Note: the PDK is modified. The flow below ran on IHP SG13G2 with a modified .lib file, in which the cells' delays, pin capacitances and power were randomly rescaled. The results are therefore not those of the original IHP SG13G2. The other PDK files (.lef, .gds, wire RC) are unchanged.

[config.mk]
export PLATFORM = ihp-sg13g2
export DESIGN_NAME = digit_scan_ctrl
export DESIGN_NICKNAME = d
export VERILOG_FILES = /design/src/rtl/clock_pkg.sv /design/src/rtl/scan_timer.sv /design/src/rtl/digit_scan_ctrl.sv
export SDC_FILE = /design/constraint.sdc
export NUM_CORES = 1
export LEC_CHECK = 0
export ABC_AREA = 1
export BUFFER_PORTS_ARGS = -buffer_cell sg13g2_buf_4
export CAP_MARGIN = 25
export CORE_ASPECT_RATIO = 1.5
export CORE_UTILIZATION = 60
export DETAILED_ROUTE_END_ITERATION = 10
export LIB_FILES = /design/modified/sg13g2_stdcell_typ_1p20V_25C.lib
export PLACE_DENSITY = 0.81
export SYNTH_ARGS = -nofsm -noshare
export SYNTH_HDL_FRONTEND = slang
export SYNTH_HIERARCHICAL = 1
export SYNTH_SLANG_ARGS = --single-unit
[constraint.sdc]
create_clock -name clk -period 5 [get_ports clk]
set_clock_uncertainty 0.2 [all_clocks]
set_input_delay 1.5 -clock clk [delete_from_list [all_inputs] [get_ports clk]]
set_output_delay 1.5 -clock clk [all_outputs]
set_load 0.05 [all_outputs]
[src/rtl/clock_pkg.sv]
// Shared types and helpers for the clock display scan path.
package clock_pkg;

  localparam int NUM_DIGITS = 4;
  localparam int SEL_W      = 2;

  typedef enum logic [1:0] {
    IDLE,
    BLANK,
    SHOW
  } scan_state_t;

  function automatic logic [3:0] digit_nibble(input logic [15:0] data,
                                              input logic [SEL_W-1:0] sel);
    return data[{sel, 2'b00} +: 4];
  endfunction

  // True when the selected digit and every more significant digit are zero.
  function automatic logic lz_blank(input logic [15:0] data,
                                    input logic [SEL_W-1:0] sel);
    return (sel != '0) && ((data >> {sel, 2'b00}) == '0);
  endfunction

endpackage

[src/rtl/scan_timer.sv]
// Free-running phase counter: wraps to zero on the terminal count or on clear.
module scan_timer #(
  parameter int unsigned CNT_W = 1
) (
  input  logic             clk,
  input  logic             rst,
  input  logic             clear,
  input  logic [CNT_W-1:0] terminal,
  output logic [CNT_W-1:0] count,
  output logic             done
);

  assign done = (count == terminal);

  always_ff @(posedge clk) begin
    if (rst || clear || done) begin
      count <= '0;
    end else begin
      count <= count + CNT_W'(1);
    end
  end

endmodule

[src/rtl/digit_scan_ctrl.sv]
// Four-digit multiplexed display scanner with blanking gaps and frame-aligned data updates.
// Optional leading-zero suppression: define DIGIT_SCAN_LZ_BLANK_EN.
module digit_scan_ctrl
  import clock_pkg::*;
#(
  parameter int unsigned SCAN_DIV     = 50000,
  parameter int unsigned BLANK_CYCLES = 500
) (
  input  logic             clk,
  input  logic             rst,
  input  logic             enable,
  input  logic             load,
  input  logic [15:0]      digits_in,
  output logic [SEL_W-1:0] scan_sel,
  output logic             scan_active,
  output logic [3:0]       seg_bcd,
  output logic             frame_pulse
);

  localparam int unsigned MAX_CNT = (SCAN_DIV > BLANK_CYCLES) ? SCAN_DIV : BLANK_CYCLES;
  localparam int unsigned CNT_W   = (MAX_CNT > 1) ? $clog2(MAX_CNT) : 1;
  localparam logic [CNT_W-1:0] SHOW_LAST  = CNT_W'(SCAN_DIV - 1);
  localparam logic [CNT_W-1:0] BLANK_LAST = CNT_W'(BLANK_CYCLES - 1);
  localparam logic [CNT_W-1:0] SHOW_PRE   = CNT_W'((SCAN_DIV >= 2) ? SCAN_DIV - 2 : 0);

  scan_state_t      state;
  logic [15:0]      shadow;
  logic [15:0]      pending;
  logic             pend_vld;
  logic [15:0]      shadow_nxt;
  logic [15:0]      pending_nxt;
  logic             pend_vld_nxt;
  logic [CNT_W-1:0] cnt;
  logic [CNT_W-1:0] terminal;
  logic             done;
  logic             timer_clear;
  logic             pulse_nxt;
  logic             show_en;
  logic [SEL_W-1:0] sel_inc;

  assign sel_inc     = scan_sel + SEL_W'(1);
  assign terminal    = (state == SHOW) ? SHOW_LAST : BLANK_LAST;
  assign timer_clear = (state == IDLE) || !enable;

  scan_timer #(.CNT_W(CNT_W)) u_timer (
    .clk      (clk),
    .rst      (rst),
    .clear    (timer_clear),
    .terminal (terminal),
    .count    (cnt),
    .done     (done)
  );

`ifdef DIGIT_SCAN_LZ_BLANK_EN
  assign show_en = !lz_blank(shadow, scan_sel);
`else
  assign show_en = 1'b1;
`endif

  // frame_pulse is registered, so it is high exactly during the boundary cycle
  // and doubles as the boundary qualifier for the buffer swap.
  always_comb begin
    shadow_nxt   = shadow;
    pending_nxt  = pending;
    pend_vld_nxt = pend_vld;
    if (state == IDLE) begin
      if (load) begin
        shadow_nxt   = digits_in;
        pend_vld_nxt = 1'b0;  // a direct load supersedes any stale staged value
      end
    end else if (frame_pulse) begin
      if (load) begin
        shadow_nxt   = digits_in;
        pend_vld_nxt = 1'b0;
      end else if (pend_vld) begin
        shadow_nxt   = pending;
        pend_vld_nxt = 1'b0;
      end
    end else if (load) begin
      pending_nxt  = digits_in;
      pend_vld_nxt = 1'b1;
    end
  end

  // Raise the pulse on the edge that enters the final SHOW cycle of digit 3.
  always_comb begin
    pulse_nxt = 1'b0;
    if (enable && (scan_sel == SEL_W'(NUM_DIGITS - 1))) begin
      if (state == BLANK && done && SCAN_DIV == 1) begin
        pulse_nxt = 1'b1;
      end else if (state == SHOW && !done && cnt == SHOW_PRE) begin
        pulse_nxt = 1'b1;
      end
    end
  end

  always_ff @(posedge clk) begin
    if (rst) begin
      state       <= IDLE;
      shadow      <= '0;
      pending     <= '0;
      pend_vld    <= 1'b0;
      scan_sel    <= '0;
      scan_active <= 1'b0;
      seg_bcd     <= '0;
      frame_pulse <= 1'b0;
    end else begin
      shadow      <= shadow_nxt;
      pending     <= pending_nxt;
      pend_vld    <= pend_vld_nxt;
      frame_pulse <= pulse_nxt;
      if (!enable) begin
        state       <= IDLE;
        scan_active <= 1'b0;
        scan_sel    <= '0;
      end else begin
        case (state)
          IDLE: begin
            state       <= BLANK;
            scan_sel    <= '0;
            scan_active <= 1'b0;
            seg_bcd     <= digit_nibble(shadow_nxt, '0);
          end
          BLANK: begin
            if (done) begin
              state       <= SHOW;
              scan_active <= show_en;
            end
          end
          SHOW: begin
            if (done) begin
              state       <= BLANK;
              scan_active <= 1'b0;
              scan_sel    <= sel_inc;
              seg_bcd     <= digit_nibble(shadow_nxt, sel_inc);
            end
          end
          default: state <= IDLE;
        endcase
      end
    end
  end

endmodule

[ihp-sg13g2_excerpts/config.mk]
# From ihp-sg13g2/config.mk (excerpt)
# The design's config.mk overrides what is set with ?=.
export DONT_USE_CELLS += \
sg13g2_lgcp_1 \
sg13g2_sighold \
sg13g2_slgcp_1 \
sg13g2_dfrbp_2
export IO_PLACER_V ?= Metal2
export IO_PLACER_H ?= Metal3
export MIN_ROUTING_LAYER    ?= Metal2
export MAX_ROUTING_LAYER    ?= Metal5
[ihp-sg13g2_excerpts/tech.lef]
# From ihp-sg13g2/lef/sg13g2_tech.lef (excerpt)
LAYER Metal2
  TYPE ROUTING ;
  DIRECTION VERTICAL ;
  PITCH 0.48 ;
  WIDTH 0.20 ;
END Metal2
LAYER Metal3
  TYPE ROUTING ;
  DIRECTION HORIZONTAL ;
  PITCH 0.42 ;
  WIDTH 0.20 ;
END Metal3
LAYER Metal4
  TYPE ROUTING ;
  DIRECTION VERTICAL ;
  PITCH 0.48 ;
  WIDTH 0.20 ;
END Metal4
LAYER Metal5
  TYPE ROUTING ;
  DIRECTION HORIZONTAL ;
  PITCH 0.42 ;
  WIDTH 0.20 ;
END Metal5
# From ihp-sg13g2/lef/sg13g2_stdcell.lef (excerpt)
SITE CoreSite
  CLASS CORE ;
  SIZE 0.48 BY 3.78 ;
END CoreSite
[ihp-sg13g2_excerpts/setRC.tcl]
# From ihp-sg13g2/setRC.tcl (excerpt)
# Resistance in kohm and capacitance in pF, per um of wire. Final timing uses extracted values instead.
set_layer_rc -layer Metal2 -resistance 2.53519E-03 -capacitance 1.69121E-04
set_layer_rc -layer Metal3 -resistance 1.54329E-03 -capacitance 1.82832E-04
set_layer_rc -layer Metal4 -resistance 6.31424E-04 -capacitance 1.66454E-04
set_layer_rc -layer Metal5 -resistance 6.84051E-04 -capacitance 8.57431E-05
set_wire_rc -signal -resistance 2.07259E-03 -capacitance 1.73072E-04
set_wire_rc -clock -resistance 2.48603E-03 -capacitance 1.44812E-04
[ihp-sg13g2_excerpts/modified/cells.lib]
/* modified .lib (not the original values) */
/* An excerpt, not the whole library; the values are the modified ones that the flow read. It holds,
   for a selection of cell families, the type with the most instances after synthesis (run 1). Some
   cells of the worst setup path after layout (run 1) are included. Delay tables are given for some
   arcs of that path, cut to the rows and columns near its slews and loads. Where several tables fit
   an arc's edges, the slowest sets its delay; tables that set no delay on this path are left out.
   Further tables are examples, with their first few index points only. Everything else is left out.
   */
/* /design/modified/sg13g2_stdcell_typ_1p20V_25C.lib (modified) */
library (sg13g2_stdcell_typ_1p20V_25C) {
  delay_model : table_lookup;
  capacitive_load_unit (1,pf);
  leakage_power_unit : "1pW";
  time_unit : "1ns";
  voltage_unit : "1V";
  input_threshold_pct_fall : 50;
  input_threshold_pct_rise : 50;
  nom_voltage : 1.2;
  output_threshold_pct_fall : 50;
  output_threshold_pct_rise : 50;
  slew_lower_threshold_pct_fall : 20;
  slew_lower_threshold_pct_rise : 20;
  slew_upper_threshold_pct_fall : 80;
  slew_upper_threshold_pct_rise : 80;
  power_lut_template (POWER_7x7ds1) {
    variable_1 : input_transition_time;
    variable_2 : total_output_net_capacitance;
  }
  lu_table_template (TIMING_DELAY_7x7ds1) {
    variable_1 : input_net_transition;
    variable_2 : total_output_net_capacitance;
  }
  power_lut_template (passive_POWER_7x1ds1) {
    variable_1 : input_transition_time;
  }
  cell (sg13g2_a21oi_1) {
    area : 9.072;
    cell_leakage_power : 122.49;
    pin (Y) {
      direction : "output";
      function : "!((A1*A2)+B1)";
      timing () {
        related_pin : "A1";
        timing_sense : negative_unate;
        timing_type : combinational;
        cell_rise (TIMING_DELAY_7x7ds1) {
          index_1 ("0.0966, 0.174, 0.3294");
          index_2 ("0.001, 0.0234");
          values ( \
            "0.114784, 0.333636", \
            "0.137044, 0.376754", \
            "0.164701, 0.452795" \
          );
        }
      }
    }
    pin (A1) {
      direction : "input";
      capacitance : 0.0036167;
    }
    pin (A2) {
      direction : "input";
      capacitance : 0.00365939;
    }
    pin (B1) {
      direction : "input";
      capacitance : 0.00345395;
    }
  }
  cell (sg13g2_and2_1) {
    area : 9.072;
    cell_leakage_power : 222.928;
    pin (X) {
      direction : "output";
      function : "(A*B)";
      timing () {
        related_pin : "A";
        timing_sense : positive_unate;
        timing_type : combinational;
        cell_rise (TIMING_DELAY_7x7ds1) {
          index_1 ("0.0186, 0.0966, 0.174");
          index_2 ("0.001, 0.0234");
          values ( \
            "0.0855238, 0.174256", \
            "0.127048, 0.217036", \
            "0.154298, 0.245352" \
          );
        }
      }
    }
    pin (A) {
      direction : "input";
      capacitance : 0.0021866;
    }
    pin (B) {
      direction : "input";
      capacitance : 0.00218106;
    }
  }
  cell (sg13g2_buf_1) {
    area : 7.2576;
    cell_leakage_power : 118.039;
    pin (X) {
      direction : "output";
      function : "A";
      timing () {
        related_pin : "A";
        timing_sense : positive_unate;
        timing_type : combinational;
        cell_rise (TIMING_DELAY_7x7ds1) {
          index_1 ("0.174, 0.3294, 0.6408");
          index_2 ("0.0234, 0.039, 0.0648");
          values ( \
            "0.179318, 0.22506, 0.300593", \
            "0.212839, 0.258495, 0.333687", \
            "0.261458, 0.306723, 0.381819" \
          );
        }
      }
    }
    pin (A) {
      direction : "input";
      capacitance : 0.00210495;
    }
  }
  cell (sg13g2_dfrbpq_1) {
    area : 48.9888;
    cell_leakage_power : 622.83;
    pin (Q) {
      direction : "output";
      function : "IQ";
      timing () {
        related_pin : "CLK";
        timing_sense : non_unate;
        timing_type : rising_edge;
        cell_rise (TIMING_DELAY_7x7ds1) {
          index_1 ("0.0186, 0.0966");
          index_2 ("0.001, 0.0234");
          values ( \
            "0.168817, 0.23928", \
            "0.209394, 0.280478" \
          );
        }
      }
    }
    pin (CLK) {
      direction : "input";
      capacitance : 0.00301895;
      internal_power () {
        rise_power (passive_POWER_7x1ds1) {
          index_1 ("0.0186, 0.0966, 0.174");
          values ( \
            "0.0117096, 0.0113001, 0.0113281" \
          );
        }
      }
    }
    pin (D) {
      direction : "input";
      capacitance : 0.00154739;
    }
    pin (RESET_B) {
      direction : "input";
      capacitance : 0.00554446;
    }
    ff (IQ,IQN) {
      clear : "RESET_B'";
      clocked_on : "CLK";
      next_state : "D";
    }
  }
  cell (sg13g2_inv_1) {
    area : 5.4432;
    cell_leakage_power : 71.8236;
    pin (Y) {
      direction : "output";
      function : "!(A)";
      timing () {
        related_pin : "A";
        timing_sense : negative_unate;
        timing_type : combinational;
        cell_fall (TIMING_DELAY_7x7ds1) {
          index_1 ("0.0966, 0.174, 0.3294, 0.6408, 1.263");
          index_2 ("0.001, 0.0234");
          values ( \
            "0.047621, 0.14142", \
            "0.0604882, 0.182274", \
            "0.0767617, 0.243408", \
            "0.0990796, 0.33371", \
            "0.128304, 0.458921" \
          );
        }
      }
    }
    pin (A) {
      direction : "input";
      capacitance : 0.00312552;
    }
  }
  cell (sg13g2_nand2_1) {
    area : 7.2576;
    cell_leakage_power : 99.9321;
    pin (Y) {
      direction : "output";
      function : "!(A*B)";
      internal_power () {
        related_pin : "B";
        rise_power (POWER_7x7ds1) {
          index_1 ("0.0186, 0.0966, 0.174");
          index_2 ("0.001, 0.0234");
          values ( \
            "0.00210997, 0.00226955", \
            "0.00194495, 0.00212231", \
            "0.00207079, 0.0020556" \
          );
        }
      }
    }
    pin (A) {
      direction : "input";
      capacitance : 0.0024819;
    }
    pin (B) {
      direction : "input";
      capacitance : 0.00256118;
    }
  }
  cell (sg13g2_nand4_1) {
    area : 10.8864;
    pin (Y) {
      direction : "output";
      function : "!(A*B*C*D)";
      timing () {
        related_pin : "A";
        timing_sense : negative_unate;
        timing_type : combinational;
        cell_fall (TIMING_DELAY_7x7ds1) {
          index_1 ("0.174, 0.3294, 0.6408");
          index_2 ("0.001, 0.0234");
          values ( \
            "0.160691, 0.478337", \
            "0.202343, 0.573262", \
            "0.263367, 0.724218" \
          );
        }
      }
    }
    pin (A) {
      direction : "input";
      capacitance : 0.00246909;
    }
    pin (B) {
      direction : "input";
      capacitance : 0.00258889;
    }
    pin (C) {
      direction : "input";
      capacitance : 0.002605;
    }
    pin (D) {
      direction : "input";
      capacitance : 0.00257943;
    }
  }
  cell (sg13g2_nor2_1) {
    area : 7.2576;
    cell_leakage_power : 151.75;
    pin (Y) {
      direction : "output";
      function : "!(A+B)";
      internal_power () {
        related_pin : "B";
        rise_power (POWER_7x7ds1) {
          index_1 ("0.0186, 0.0966");
          index_2 ("0.001, 0.0234");
          values ( \
            "0.0021685, 0.0025741", \
            "0.00208752, 0.0023282" \
          );
        }
      }
    }
    pin (A) {
      direction : "input";
      capacitance : 0.00279743;
    }
    pin (B) {
      direction : "input";
      capacitance : 0.00268554;
    }
  }
  cell (sg13g2_nor2b_1) {
    area : 9.072;
    pin (Y) {
      direction : "output";
      function : "!(A+!B_N)";
      timing () {
        related_pin : "B_N";
        timing_sense : positive_unate;
        timing_type : combinational;
        cell_rise (TIMING_DELAY_7x7ds1) {
          index_1 ("0.0966, 0.174");
          index_2 ("0.001, 0.0234");
          values ( \
            "0.140221, 0.31519", \
            "0.168895, 0.344106" \
          );
        }
      }
    }
    pin (A) {
      direction : "input";
      capacitance : 0.0026896;
    }
    pin (B_N) {
      direction : "input";
      capacitance : 0.00208466;
    }
  }
  cell (sg13g2_o21ai_1) {
    area : 9.072;
    cell_leakage_power : 222.886;
    pin (Y) {
      direction : "output";
      function : "!((A1+A2)*B1)";
      timing () {
        related_pin : "A1";
        timing_sense : negative_unate;
        timing_type : combinational;
        cell_rise (TIMING_DELAY_7x7ds1) {
          index_1 ("0.0186, 0.0966");
          index_2 ("0.001, 0.0234, 0.039");
          values ( \
            "0.116304, 0.389111, 0.575912", \
            "0.165906, 0.445496, 0.632789" \
          );
        }
      }
    }
    pin (A1) {
      direction : "input";
      capacitance : 0.003911;
    }
    pin (A2) {
      direction : "input";
      capacitance : 0.0038751;
    }
    pin (B1) {
      direction : "input";
      capacitance : 0.00372317;
    }
  }
  cell (sg13g2_or4_1) {
    area : 14.5152;
    cell_leakage_power : 170.029;
    pin (X) {
      direction : "output";
      function : "(A+B+C+D)";
      timing () {
        related_pin : "A";
        timing_sense : positive_unate;
        timing_type : combinational;
        cell_rise (TIMING_DELAY_7x7ds1) {
          index_1 ("0.0186, 0.0966, 0.174");
          index_2 ("0.001, 0.0234");
          values ( \
            "0.0668745, 0.135819", \
            "0.109524, 0.178317", \
            "0.138995, 0.209011" \
          );
        }
      }
    }
    pin (A) {
      direction : "input";
      capacitance : 0.00263961;
    }
    pin (B) {
      direction : "input";
      capacitance : 0.00254709;
    }
    pin (C) {
      direction : "input";
      capacitance : 0.00251368;
    }
    pin (D) {
      direction : "input";
      capacitance : 0.00242994;
    }
  }
  cell (sg13g2_tiehi) {
    area : 7.2576;
    cell_leakage_power : 105.1;
    pin (L_HI) {
      direction : "output";
      function : "1";
    }
  }
  cell (sg13g2_xnor2_1) {
    area : 14.5152;
    cell_leakage_power : 251.249;
    pin (Y) {
      direction : "output";
      function : "!(A^B)";
    }
    pin (A) {
      direction : "input";
      capacitance : 0.00522826;
    }
    pin (B) {
      direction : "input";
      capacitance : 0.00473213;
    }
  }
  cell (sg13g2_xor2_1) {
    area : 14.5152;
    pin (X) {
      direction : "output";
      function : "(A^B)";
      timing () {
        related_pin : "B";
        timing_sense : positive_unate;
        timing_type : combinational;
        when : "!A";
        cell_fall (TIMING_DELAY_7x7ds1) {
          index_1 ("0.0966, 0.174, 0.3294");
          index_2 ("0.001, 0.0234");
          values ( \
            "0.1133, 0.176279", \
            "0.134767, 0.199332", \
            "0.165203, 0.232918" \
          );
        }
      }
    }
    pin (A) {
      direction : "input";
      capacitance : 0.0053431;
    }
    pin (B) {
      direction : "input";
      capacitance : 0.00477612;
    }
  }
}
(results with the modified .lib)
# Word level (Yosys, flattened, before mapping)
# Cells that the tools add are included.
# word_totals
inputBits,20
wordCells,65
regBits,59
output_inout_bits,8
# op_classes
addsub,2
n_shift,1
reduce_logical,20
n_bitwise,4
n_eq_ne,8
mux,21
# op_table
op,n
$mux 16,6
$add 16x1->16 const B,1
$eq 16x16->1,1
$eq 16x16->1 const B,1
$shiftx 16x5->4,1
$reduce_and 3->1,3
$pmux 4 s2,1
$mux 1,7
$mux 2,3
$ne 2x2->1 const B,3
$pmux 2 s3,1
$reduce_and 2->1,3
$eq 2x2->1 const B,2
$mux 4,1
$not 1->1,4
$pmux 2 s2,1
$reduce_bool 2->1,2
$reduce_or 2->1,2
$logic_and 1x1->1,3
$logic_or 1x1->1,3
$pmux 1 s3,1
$reduce_bool 3->1,1
$add 2x1->2 const B,1
$eq 2x1->1 const B,1
2 further kinds,3

# Longest topological paths before layout
# Gate-level depths: netlist (run 1).
# logic_depth
word_depth,7
mapped_depth,13
depth_no_buf,13

# Cells and area by module
# Netlist (run 1), hierarchy kept.
# modules_own_cells
mod,area_per_inst_um2,cells_each,seq_area_each_um2,n_inst
digit_scan_ctrl,4929.7,409,2106.5,1
scan_timer,1611.1,107,783.8,1

# Least setup slack after synthesis (run 1)
# No wires, ideal clock.
# synth_timing
path_type,register to register
start,reg state[1]
end,reg seg_bcd[0]
n_path_buf,0
period_less_slack_ps,3030
setup_ps,132
required_ps,4668
arrival_ps,2698
slack_ps,1970
stages_incl_launch_ff,14
path_cell_list,dfrbpq_1 inv_1 nor2_1 inv_1 xor2_1 nor4_1 nand4_1 nor4_1 inv_1 a21oi_1 nand2_1 nor2_1 nor2b_1 nor2b_2
# synth_via
elab_chain_len,5
# synth_rtl
element,line,text
start: declaration,digit_scan_ctrl.sv:26,scan_state_t state;
start signal: assignment,digit_scan_ctrl.sv:99,state <= IDLE;
start signal: assignment,digit_scan_ctrl.sv:113,state <= IDLE;
start signal: assignment,digit_scan_ctrl.sv:119,state <= BLANK;
$eq 2x2->1,digit_scan_ctrl.sv:42,assign terminal = (state == SHOW) ? SHOW_LAST : BLANK_LAST;
$mux 16,digit_scan_ctrl.sv:42,
via terminal[14],digit_scan_ctrl.sv:34,logic [CNT_W-1:0] terminal;
$eq 16x16->1,scan_timer.sv:13,assign done = (count == terminal);
via done,digit_scan_ctrl.sv:35,logic done;
$ne 2x2->1 (no source line),n/a,
$reduce_and 3->1 (no source line),n/a,
end signal: assignment,digit_scan_ctrl.sv:122,"seg_bcd <= digit_nibble(shadow_nxt, '0);"
end signal: assignment,digit_scan_ctrl.sv:135,"seg_bcd <= digit_nibble(shadow_nxt, sel_inc);"
end: declaration,digit_scan_ctrl.sv:16,"output logic [3:0] seg_bcd,"
# The timed path passes the listed nets, and every way through them passes these cells. The select of a mux whose other input is x is not followed.
# A chain may end at the register's enable or synchronous reset.

# Worst setup path in the final report (run 1)
# layout_timing
start,reg state[1]
end,reg seg_bcd[1]
# Same word-level chain as after synthesis.

# Cells and area after synthesis (run 1), for the excerpt's cell types
# synth_cell_usage
cell,n,area_um2
nor2_1,188,1364.4
dfrbpq_1,59,2890.3
inv_1,56,304.8
nand2_1,51,370.1
nor2b_1,28,254.0
a21oi_1,15,136.1
buf_1,10,72.6
and2_1,9,81.6
xnor2_1,7,101.6
xor2_1,5,72.6
o21ai_1,5,45.4
nand4_1,4,43.5
tiehi,2,14.5
or4_1,1,14.5
other types (14),76,774.7
all cells,516,6540.8

# Worst setup path after layout (run 1), arc by arc
# Loads are pin plus wire capacitance. Wire resistance can move a delay away from a plain table lookup.
# layout_path_start
path_type,register to register
launch_clk_at_ns,0.3302
# layout_path_arcs
cell,arc,edges,wire_delay_in_ns,in_slew_ns,fanout,load_cap_pF,cell_delay_ns,out_arrival_ns
dfrbpq_1,CLK to Q,rise to rise,0.0000,0.0314,5,0.0224,0.2427,0.5729
inv_1,A to Y,rise to fall,0.0003,0.1058,3,0.0094,0.0855,0.6587
nor2_1,B to Y,fall to rise,0.0000,0.0601,7,0.0227,0.2426,0.9014
buf_1,A to X,rise to rise,0.0002,0.2694,8,0.0346,0.2325,1.1341
inv_1,A to Y,rise to fall,0.0005,0.1550,4,0.0167,0.1379,1.2726
xor2_1,B to X,fall to fall,0.0001,0.1057,1,0.0073,0.1337,1.4063
nor4_1,C to Y,fall to rise,0.0001,0.0755,1,0.0050,0.2166,1.6231
nand4_1,A to Y,rise to fall,0.0001,0.1953,1,0.0059,0.2378,1.8609
nor4_1,D to Y,fall to rise,0.0001,0.1949,4,0.0157,0.4045,2.2655
inv_1,A to Y,rise to fall,0.0001,0.4381,3,0.0116,0.1741,2.4398
a21oi_1,A1 to Y,fall to rise,0.0001,0.1351,3,0.0145,0.2635,2.7034
nand2_1,A to Y,rise to fall,0.0002,0.2361,8,0.0391,0.4702,3.1737
nor2_1,A to Y,fall to rise,0.0007,0.3966,1,0.0040,0.1662,3.3407
nor2b_1,B_N to Y,rise to rise,0.0000,0.1257,1,0.0041,0.1751,3.5158
nor2b_1,A to Y,rise to fall,0.0001,0.0791,1,0.0033,0.0608,3.5766
# layout_capture
arrival_ns,3.5767
required_ns,5.0058
slack_ns,1.4292

(results with the modified .lib)
==> reports/metrics.json, run 1 <==
{
  "max_cap_viol_count": 0,
  "port_buffers": 27,
  "leading_post_synthesis_cells_by_cell_area": "sg13g2_dfrbpq_1 (44%), sg13g2_nor2_1 (21%), sg13g2_nor3_1 (5.7%)",
  "htreeDepth": 4,
  "std_cell_rows": 33,
  "cts_setup_buffers": 0,
  "post_dp_cell_area_um2": 7410,
  "final_cell_count_no_fill": 635,
  "clock.fmax_ghz": 0.2800,
  "worst_pin_slew_ns": 0.4381,
  "first_pass_iters": 4,
  "final_design_area_no_fill_um2": 7829,
  "ctsRootBufferMaster": "sg13g2_buf_4",
  "count_of_antenna_violating_nets_left_after_detailed_routing": 0,
  "post_drt_wl_per_cell_um": 18.46,
  "startpoint_type_of_the_worst_setup_path": "register",
  "first_iter_violations": 216,
  "hold_class": "register to register",
  "vdd_ir_drop_max_mv": 1.792,
  "fin_nets": 652,
  "seq_area_frac_synth_pct": 44.19,
  "grt_setup_unrepaired": "false",
  "post-route-drc-count": 0,
  "grtUsageTotal_pct": 8.885,
  "core_region_area_um2": 10600,
  "floorplan.initialDensity_pct": 61.72,
  "cp_max_fo": 8,
  "yosysWarnings": 4,
  "antenna_cells_inserted": 0,
  "final_total_pwr_uw": 1209,
  "clk-insertion-delay-late_ns": 0.33,
  "drive_gt1_share_pct": 9.449,
  "timing.final.setup_violations": 0,
  "io_pins": 28,
  "clock_path_buffers": 2,
  "fin_crit_ns": 3.571,
  "die_h_um": 162.9,
  "cp.required_ns": 5.01,
  "hold_viol_final": 0,
  "dp_hpwl_um": 9642,
  "post_synth_num_cell_types": 28,
  "worst-setup-path-type": "register to register",
  "clock_tree_from_tritoncts": "built",
  "globalRouteOverflowTotal": 0,
  "die_area_um2": 19590,
  "synth_top_area_share_pct": 44.19,
  "postRouteWirelength_um": 11730,
  "slew_viol_final": 0,
  "netlist_area_um2": 6541,
  "top_cell_type_by_total_area_after_synthesis": "sg13g2_dfrbpq_1",
  "fp.dieW_um": 120.3,
  "cts_hold_repair.buffers": 0,
  "grt_pass1_wl_um": 19250,
  "setup_tns_ns": 0,
  "synth.avg_cell_area_um2": 12.68,
  "place_congestion": 0.4569,
  "violations": "fanout limit",
  "timing.slew.headroom_pct": 82.53,
  "critical_path.endpoint_type": "register",
  "final_min_period_over_clock_period_pct": 71.42,
  "post_cts_resized": 0,
  "worst-r2r-setup-slack_ns": 1.43,
  "number_of_max_fanout_violations_in_the_final_report": 1,
  "synthesis.instances": 516,
  "number_of_antenna_violations_at_the_first_check_in_global_routing": 0,
  "area_growth_syn_to_layout_pct": 19.69,
  "cts_buffers": 17,
  "numClockSinks": 59,
  "first_global_vias": 3141,
  "placedCellCount": 613,
  "fin_util_pct": 73.87,
  "status": "complete, but fails checks",
  "synth-seq-cells": 59,
  "grt_max_degree": 17,
  "vias_per_cell": 5.263,
  "n_tap_cell": 0,
  "worst_setup_hold_path_clk_slew_ns": 0.03,
  "arrival_time_at_the_worst_endpoint_ns": 3.58,
  "number_of_vias_in_the_routed_layout": 3342,
  "leakagePower_uw": 0.3410,
  "power-per-cell-area_nw_per_um2": 154.4
}
## final timing paths
kind	to	cells past startpoint	startpoint
min	pending[6]	2	pending[6]
max	seg_bcd[1]	14	state[1]
min reg2reg	pending[6]	2	pending[6]
max reg2reg	seg_bcd[1]	14	state[1]
## cells by family (layout without fill, tap and decap cells)
logic type	Yosys count	in the layout	share of synthesized area [%]
compound gates	22	22	3.106
xor+xnor	12	12	2.663
buf+inv	72	127	6.907
flops	59	59	44.19
other cells	3	67	0.3329
simple gates	348	348	42.80
## layout make-up
class	count	area, um2
clock buffer	17	391.9
tie	67	486.3
clock inverter	5	27.22
multi-input combinational	382	3177
fill	514	2769
sequential	59	2890
inverter	56	304.8
timing repair buffer	49	551.6
## placed cells by master (no fill, tap or decap), types with 9 or more instances in the layout
| cell | Yosys | routed |
|---|---|---|
| sg13g2_and2_1 | 9 | 9 |
| sg13g2_nor3_1 | 41 | 41 |
| sg13g2_a21oi_1 | 15 | 15 |
| sg13g2_inv_1 | 56 | 61 |
| sg13g2_tiehi | 2 | 63 |
| sg13g2_buf_4 | 1 | 28 |
| sg13g2_dfrbpq_1 | 59 | 59 |
| sg13g2_nor2b_1 | 28 | 28 |
| sg13g2_nor2_1 | 188 | 188 |
| sg13g2_buf_8 | 1 | 16 |
| sg13g2_buf_1 | 10 | 22 |
| sg13g2_nand2_1 | 51 | 51 |
## synthesized netlist by cell type
| cell | instances |
|---|---|
| sg13g2_xnor2_1 | 7 |
| sg13g2_buf_2 | 4 |
| sg13g2_and2_1 | 9 |
| sg13g2_nor2_1 | 188 |
| sg13g2_nor4_1 | 4 |
| sg13g2_tielo | 1 |
| sg13g2_buf_1 | 10 |
| sg13g2_a21oi_1 | 15 |
| sg13g2_o21ai_1 | 5 |
| sg13g2_nor2_2 | 4 |
| sg13g2_a22oi_1 | 2 |
| sg13g2_buf_4 | 1 |
| sg13g2_xor2_1 | 5 |
| sg13g2_dfrbpq_1 | 59 |
| sg13g2_nand2b_2 | 1 |
| sg13g2_inv_1 | 56 |
| sg13g2_nand3_1 | 5 |
| sg13g2_nor2b_1 | 28 |
| sg13g2_nand2_2 | 6 |
| sg13g2_nor3_2 | 4 |
| sg13g2_tiehi | 2 |
| sg13g2_buf_8 | 1 |
| sg13g2_nor3_1 | 41 |
| sg13g2_nand2_1 | 51 |
| sg13g2_nand4_1 | 4 |
| sg13g2_or4_1 | 1 |
| sg13g2_or2_1 | 1 |
| sg13g2_nor2b_2 | 1 |
## stage by stage
stage	worst slack, ns	hold slack, ns
2_1_floorplan	1.970	0.1307
3_3_place_gp	1.694	0.1563
3_5_place_dp	1.531	0.1626
4_1_cts	1.493	0.1743
5_1_grt	1.065	0.1997
6_report	1.429	0.1691
## flip-flops by register name, summed over array words and instances (netlist names)
register	cells
state	2
seg_bcd	4
scan_sel	2
frame_pulse	1
pending	16
u_timer/count	16
shadow	16
pend_vld	1
scan_active	1
## worst max-delay path: stages (launching register included)
cell and delay (ns):
sg13g2_dfrbpq_1 0.24, sg13g2_inv_1 0.09, sg13g2_nor2_1 0.24, sg13g2_buf_1 0.23, sg13g2_inv_1 0.14, sg13g2_xor2_1 0.13
sg13g2_nor4_1 0.22, sg13g2_nand4_1 0.24, sg13g2_nor4_1 0.40, sg13g2_inv_1 0.17, sg13g2_a21oi_1 0.26, sg13g2_nand2_1 0.47
sg13g2_nor2_1 0.17, sg13g2_nor2b_1 0.18, sg13g2_nor2b_1 0.06
## power by group
group | switching (uW) | total, uW | internal (uW)
Sequential | 7.38 | 711 | 704
Combinational | 58.9 | 97.3 | 38.3
Clock | 134 | 401 | 266
Total | 201 | 1210 | 1010
## metal layers
metal	global-route usage (%)	vias up	wire length [um]
Metal1	-	1802	-
Metal4	0	0	721
Metal2	26.54	1418	7147
Metal3	10.75	122	3856
Metal5	0	-	0
Power figures use the tool's default switching activity.
==> inputs of run 2 (changes only) <==
==> constraint.sdc (replaced) <==
create_clock -name clk -period 3.5 [get_ports clk]
set_clock_uncertainty 0.2 [all_clocks]
set_input_delay 1.05 -clock clk [delete_from_list [all_inputs] [get_ports clk]]
set_output_delay 1.05 -clock clk [all_outputs]
set_load 0.05 [all_outputs]
(results with the modified .lib)
==> reports/metrics.json, run 2 (synthesized netlist as in run 1, its figures left out) <==
{
  "drive_gt1_share_pct": 9.733,
  "hold_viol_final": 0,
  "final_design_area_no_fill_um2": 7858,
  "final.fill_count": 526,
  "globalRouteOverflowTotal": 0,
  "first_pass_iters": 4,
  "post_drt_wl_per_cell_um": 18.42,
  "dp_hpwl_um": 9570,
  "clk-insertion-delay-late_ns": 0.34,
  "slew_viol_final": 0,
  "n_tap_cell": 0,
  "fp.dieW_um": 120.3,
  "clock_path_buffers": 2,
  "cts_buffers": 17,
  "port_buffers": 27,
  "critical_path.endpoint_type": "register",
  "first_iter_violations": 230,
  "worst_pin_slew_ns": 0.3044,
  "clock.fmax_ghz": 0.3192,
  "number_of_max_fanout_violations_in_the_final_report": 1,
  "timing.final.setup_violations": 0,
  "final_total_pwr_uw": 1731,
  "number_of_vias_in_the_routed_layout": 3398,
  "ctsRootBufferMaster": "sg13g2_buf_4",
  "io_pins": 28,
  "core_region_area_um2": 10600,
  "clock_tree_from_tritoncts": "built",
  "die_area_um2": 19590,
  "first_global_vias": 3204,
  "rr_startpoint": "state[1]",
  "grt_max_degree": 17,
  "timing.slew.headroom_pct": 87.86,
  "final_cell_mix": "sg13g2_nor2_1 (188), sg13g2_tiehi (63), sg13g2_inv_1 (61)",
  "power-per-cell-area_nw_per_um2": 220.2,
  "arrival_time_at_the_worst_endpoint_ns": 3.14,
  "numClockSinks": 59,
  "postRouteWirelength_um": 11730,
  "number_of_antenna_violations_at_the_first_check_in_global_routing": 0,
  "leakagePower_uw": 0.3301,
  "area_growth_syn_to_layout_pct": 20.14,
  "reg.largest.list": "pending: 16 flops, shadow: 16 flops, u_timer/count: 16 flops",
  "grt_setup_unrepaired": "false",
  "worst-setup-path-type": "register to register",
  "worst-r2r-cell-count": 14,
  "floorplan.initialDensity_pct": 61.72,
  "fin_nets": 654,
  "grt_pass1_wl_um": 19660,
  "post_dp_cell_area_um2": 7425,
  "reg2reg_to": "seg_bcd[0]",
  "cp.required_ns": 3.51,
  "worst_setup_hold_path_clk_slew_ns": 0.03,
  "hold_path_end": "scan_active",
  "vdd_ir_drop_max_mv": 2.076,
  "worst-r2r-setup-slack_ns": 0.37,
  "fin_crit_ns": 3.132,
  "final_min_period_over_clock_period_pct": 89.50,
  "violations": "fanout limit",
  "antenna_cells_inserted": 0,
  "max_cap_viol_count": 0,
  "post-route-drc-count": 0,
  "htreeDepth": 4,
  "status": "complete, but fails checks",
  "die_h_um": 162.9,
  "std_cell_rows": 33,
  "vias_per_cell": 5.334,
  "hold_path_depth": 2,
  "place_congestion": 0.4594,
  "cp_max_fo": 8,
  "layout.cells.most_common": "sg13g2_nor2_1",
  "setup_tns_ns": 0,
  "count_of_antenna_violating_nets_left_after_detailed_routing": 0,
  "grtUsageTotal_pct": 9.100,
  "startpoint_type_of_the_worst_setup_path": "register",
  "fin_util_pct": 74.15,
  "worstHoldStart": "scan_active",
  "hold_class": "register to register"
}
## run 2: area by class of cell
type                    count  area, um2  share of cell area [%]
inverters                  56      304.8                   3.879
clock inverters             5      27.22                  0.3463
multi-input cells         382       3192                   40.61
tie cells                  67      486.3                   6.188
repair buffers             51      566.1                   7.204
flip-flops and latches     59       2890                   36.78
clock buffers              17      391.9                   4.987
## run 2: critical path, cell delays in order, from the launching register on
cell and delay, ns:
sg13g2_dfrbpq_1 0.24, sg13g2_inv_1 0.09, sg13g2_nor2_1 0.11, sg13g2_buf_1 0.15, sg13g2_buf_1 0.18, sg13g2_xor2_1 0.10
sg13g2_nor4_1 0.23, sg13g2_nand4_1 0.25, sg13g2_nor4_2 0.28, sg13g2_inv_1 0.15, sg13g2_a21oi_1 0.27, sg13g2_nand2_2 0.33
sg13g2_nor2_1 0.16, sg13g2_nor2b_1 0.19, sg13g2_nor2b_2 0.07
## run 2: worst max-delay path by stage
stage                  start    endpoint  slack [ns]  cells after the start
CTS                 state[1]  seg_bcd[0]        0.14                     14
global route        state[1]  seg_bcd[0]        0.06                     14
finish              state[1]  seg_bcd[0]        0.37                     14
floorplan           state[1]  seg_bcd[0]        0.47                     13
detailed placement  state[1]  seg_bcd[0]        0.19                     14
global placement    state[1]  seg_bcd[0]        0.39                     14
## run 2: per-stage QoR
stage | hold WS [ns] | std cells | setup slack [ns]
after floorplan | 0.1307 | 580 | 0.4703
after global placement | 0.1552 | 615 | 0.3905
after detailed placement | 0.1640 | 615 | 0.1878
after CTS | 0.1755 | 637 | 0.1445
after global routing | 0.1922 | 637 | 0.06383
final | 0.1677 | 637 | 0.3675
## run 2: power breakdown
part           internal, uW  total (uW)  switching, uW
sequential             1010        1020           10.9
clock                   381         574            194
combinational          55.2         140           84.7
total                  1440        1730            289
## run 2: timing repair
action | 4_1_cts | 5_1_grt
hold buffers | 0 | 0
endpoints found under the hold margin | 0 | 0
endpoints found under the setup margin | 0 | 4
setup buffers | 0 | 0
gates resized for setup | 0 | 2
## run 2: layer usage
layer | up-vias | share of wire (%) | routed length [um] | track usage, %
Metal1 | 1812 | - | - | -
Metal2 | 1479 | 60 | 7014 | 26.99
Metal3 | 107 | 33 | 3885 | 11.07
Metal4 | 0 | 7.1 | 833 | 0.1187
Metal5 | - | 0 | 0 | 0
==> inputs of run 3 (changes only) <==
--- a/config.mk
+++ b/config.mk
@@ -11,6 +11,7 @@
 export CORE_ASPECT_RATIO = 1.5
 export CORE_UTILIZATION = 60
 export DETAILED_ROUTE_END_ITERATION = 10
+export GPL_TIMING_DRIVEN = 0
 export LIB_FILES = /design/modified/sg13g2_stdcell_typ_1p20V_25C.lib
 export PLACE_DENSITY = 0.81
 export SYNTH_ARGS = -nofsm -noshare
(results with the modified .lib)
==> reports/metrics.json, run 3 (synthesized netlist as in run 1, its figures left out) <==
{
  "status": "complete, but fails checks",
  "violations": "fanout limit",
  "setup.worst_path.start": "state[1]",
  "number_of_vias_in_the_routed_layout": 3554,
  "startpoint_type_of_the_worst_setup_path": "register",
  "rr_startpoint": "state[1]",
  "ctsRootBufferMaster": "sg13g2_buf_4",
  "dp_hpwl_um": 10820,
  "std_cell_rows": 33,
  "timing.critical_path.slowest_stage_cell": "sg13g2_nor4_2",
  "cp.required_ns": 3.50,
  "io_pins": 28,
  "vdd_ir_drop_max_mv": 4.961,
  "grtUsageTotal_pct": 10.11,
  "slew_viol_final": 0,
  "globalRouteOverflowTotal": 0,
  "cp_common_cell": "sg13g2_inv_1",
  "core_region_area_um2": 10600,
  "grt_max_degree": 17,
  "setup_tns_ns": 0,
  "die_area_um2": 19590,
  "final_min_period_over_clock_period_pct": 92.44,
  "clock.fmax_ghz": 0.3091,
  "max_cap_viol_count": 0,
  "post-route-drc-count": 0,
  "n_tap_cell": 0,
  "power-per-cell-area_nw_per_um2": 219.2,
  "htreeDepth": 4,
  "worst_setup_hold_path_clk_slew_ns": 0.03,
  "path_buf_inv": 5,
  "port_buffers": 27,
  "fp.dieW_um": 120.3,
  "clock_path_buffers": 2,
  "number_of_antenna_violations_at_the_first_check_in_global_routing": 0,
  "cp_slowest_stage_delay_ns": 0.37,
  "vias_per_cell": 5.485,
  "cell_chain_critical_path": "inv_1 > nor2_1 > buf_1 > inv_1 > xor2_1 > nor4_1 > nand4_1 > nor4_2 > inv_1 > a21oi_1 > nand2_2 > buf_4 > a21oi_1 > nor2b_1",
  "antenna_cells_inserted": 0,
  "clk-insertion-delay-late_ns": 0.34,
  "cts_buffers": 17,
  "reg.largest.list": "pending: 16 flops, shadow: 16 flops, u_timer/count: 16 flops",
  "setup_slack_ns": 0.2647,
  "hold_class": "register to register",
  "postRouteWirelength_um": 13360,
  "first_iter_violations": 271,
  "final_cell_count_no_fill": 648,
  "final_total_pwr_uw": 1748,
  "count_of_antenna_violating_nets_left_after_detailed_routing": 0,
  "floorplan.initialDensity_pct": 61.72,
  "final_cell_mix": "sg13g2_nor2_1 (188), sg13g2_tiehi (63), sg13g2_inv_1 (61)",
  "reg2reg_to": "seg_bcd[1]",
  "worst-setup-path-type": "register to register",
  "die_h_um": 162.9,
  "worst-r2r-cell-count": 14,
  "timing.critical_path.max_delay_family": "simple AND/OR/NAND/NOR gates",
  "worst_pin_slew_ns": 0.3634,
  "first_global_vias": 3350,
  "worstSetupEndpoint": "seg_bcd[1]",
  "leakagePower_uw": 0.3192,
  "drive_gt1_share_pct": 10.65,
  "clock_tree_from_tritoncts": "built",
  "hold_viol_final": 0,
  "arrival_time_at_the_worst_endpoint_ns": 3.23,
  "post_drt_wl_per_cell_um": 20.62,
  "fin_nets": 665,
  "cp_max_fo": 8,
  "area_growth_syn_to_layout_pct": 21.94,
  "timing.slew.headroom_pct": 85.51,
  "timing.final.setup_violations": 0,
  "worst-r2r-setup-slack_ns": 0.26,
  "numClockSinks": 59,
  "place_congestion": 0.4741,
  "grt_pass1_wl_um": 21520,
  "layout.cells.most_common": "sg13g2_nor2_1",
  "place_ws_ns": -0.07192,
  "number_of_max_fanout_violations_in_the_final_report": 1,
  "total_number_of_cells_along_the_worst_setup_path": 14,
  "critical_path.endpoint_type": "register",
  "first_pass_iters": 5,
  "grt_setup_unrepaired": "false",
  "placedCellCount": 624,
  "fin_crit_ns": 3.235,
  "final.hold.worst_slack_ns": 0.1738
}
run 3: cell types whose count changed in the layout (fill, tap and decap cells not counted):
cell and delta:
sg13g2_buf_1 +4, sg13g2_buf_2 +4, sg13g2_buf_4 +2, sg13g2_buf_8 +1
run 3: repair_timing:
item,CTS,global route
hold buffers,0,0
setup endpoints to repair,2,4
resized for setup,1,1
pin swaps,0,1
setup buffers,0,2
run 3: metal layers:
metal	part of all wire, %	vias to the layer above	GRT usage (%)	routed length [um]
Metal1	-	1843	-	-
Metal2	60	1561	29.79	8057
Metal3	32	148	11.72	4278
Metal4	7.7	2	1.044	1023
Metal5	0.022	-	0	3
run 3: final cells by class:
type                       count  area [um2]
inverter                      56       304.8
fill                         514        2622
multi-input combinational    382        3192
sequential                    59        2890
clock inverter                 5       27.22
tie                           67       486.3
timing repair buffer          46       537.1
clock buffer                  17       391.9
buffer                        16       147.0
run 3: worst register-to-register path: stages (launching register included):
cell and delay (ns):
sg13g2_dfrbpq_1 0.24, sg13g2_inv_1 0.09, sg13g2_nor2_1 0.10, sg13g2_buf_1 0.18, sg13g2_inv_1 0.13, sg13g2_xor2_1 0.12
sg13g2_nor4_1 0.20, sg13g2_nand4_1 0.32, sg13g2_nor4_2 0.37, sg13g2_inv_1 0.17, sg13g2_a21oi_1 0.33, sg13g2_nand2_2 0.15
sg13g2_buf_4 0.13, sg13g2_a21oi_1 0.16, sg13g2_nor2b_1 0.19
run 3: how the worst min path moves through the flow:
stage               depth (start not counted)          endpoint        startpoint
floorplan                                   1  u_timer/count[0]  u_timer/count[0]
global placement                            2       scan_active       scan_active
detailed placement                          2        pending[4]        pending[4]
CTS                                         2        pending[4]        pending[4]
global route                                2        pending[4]        pending[4]
finish                                      2       scan_active       scan_active
run 3: through the flow:
step / utilization [%] / cell area, um2
after floorplan: - / 7005
after global placement: 69.80 / 7397
after detailed placement: 70.96 / 7521
after CTS: 74.95 / 7943
after global routing: 75.26 / 7976
final: 75.26 / 7976
run 3: where the power goes:
part / total [uW] / internal [uW] / switching [uW]
clock: 580 / 381 / 199
combinational: 152 / 60.2 / 92.2
sequential: 1020 / 1010 / 10.6
total: 1750 / 1450 / 301
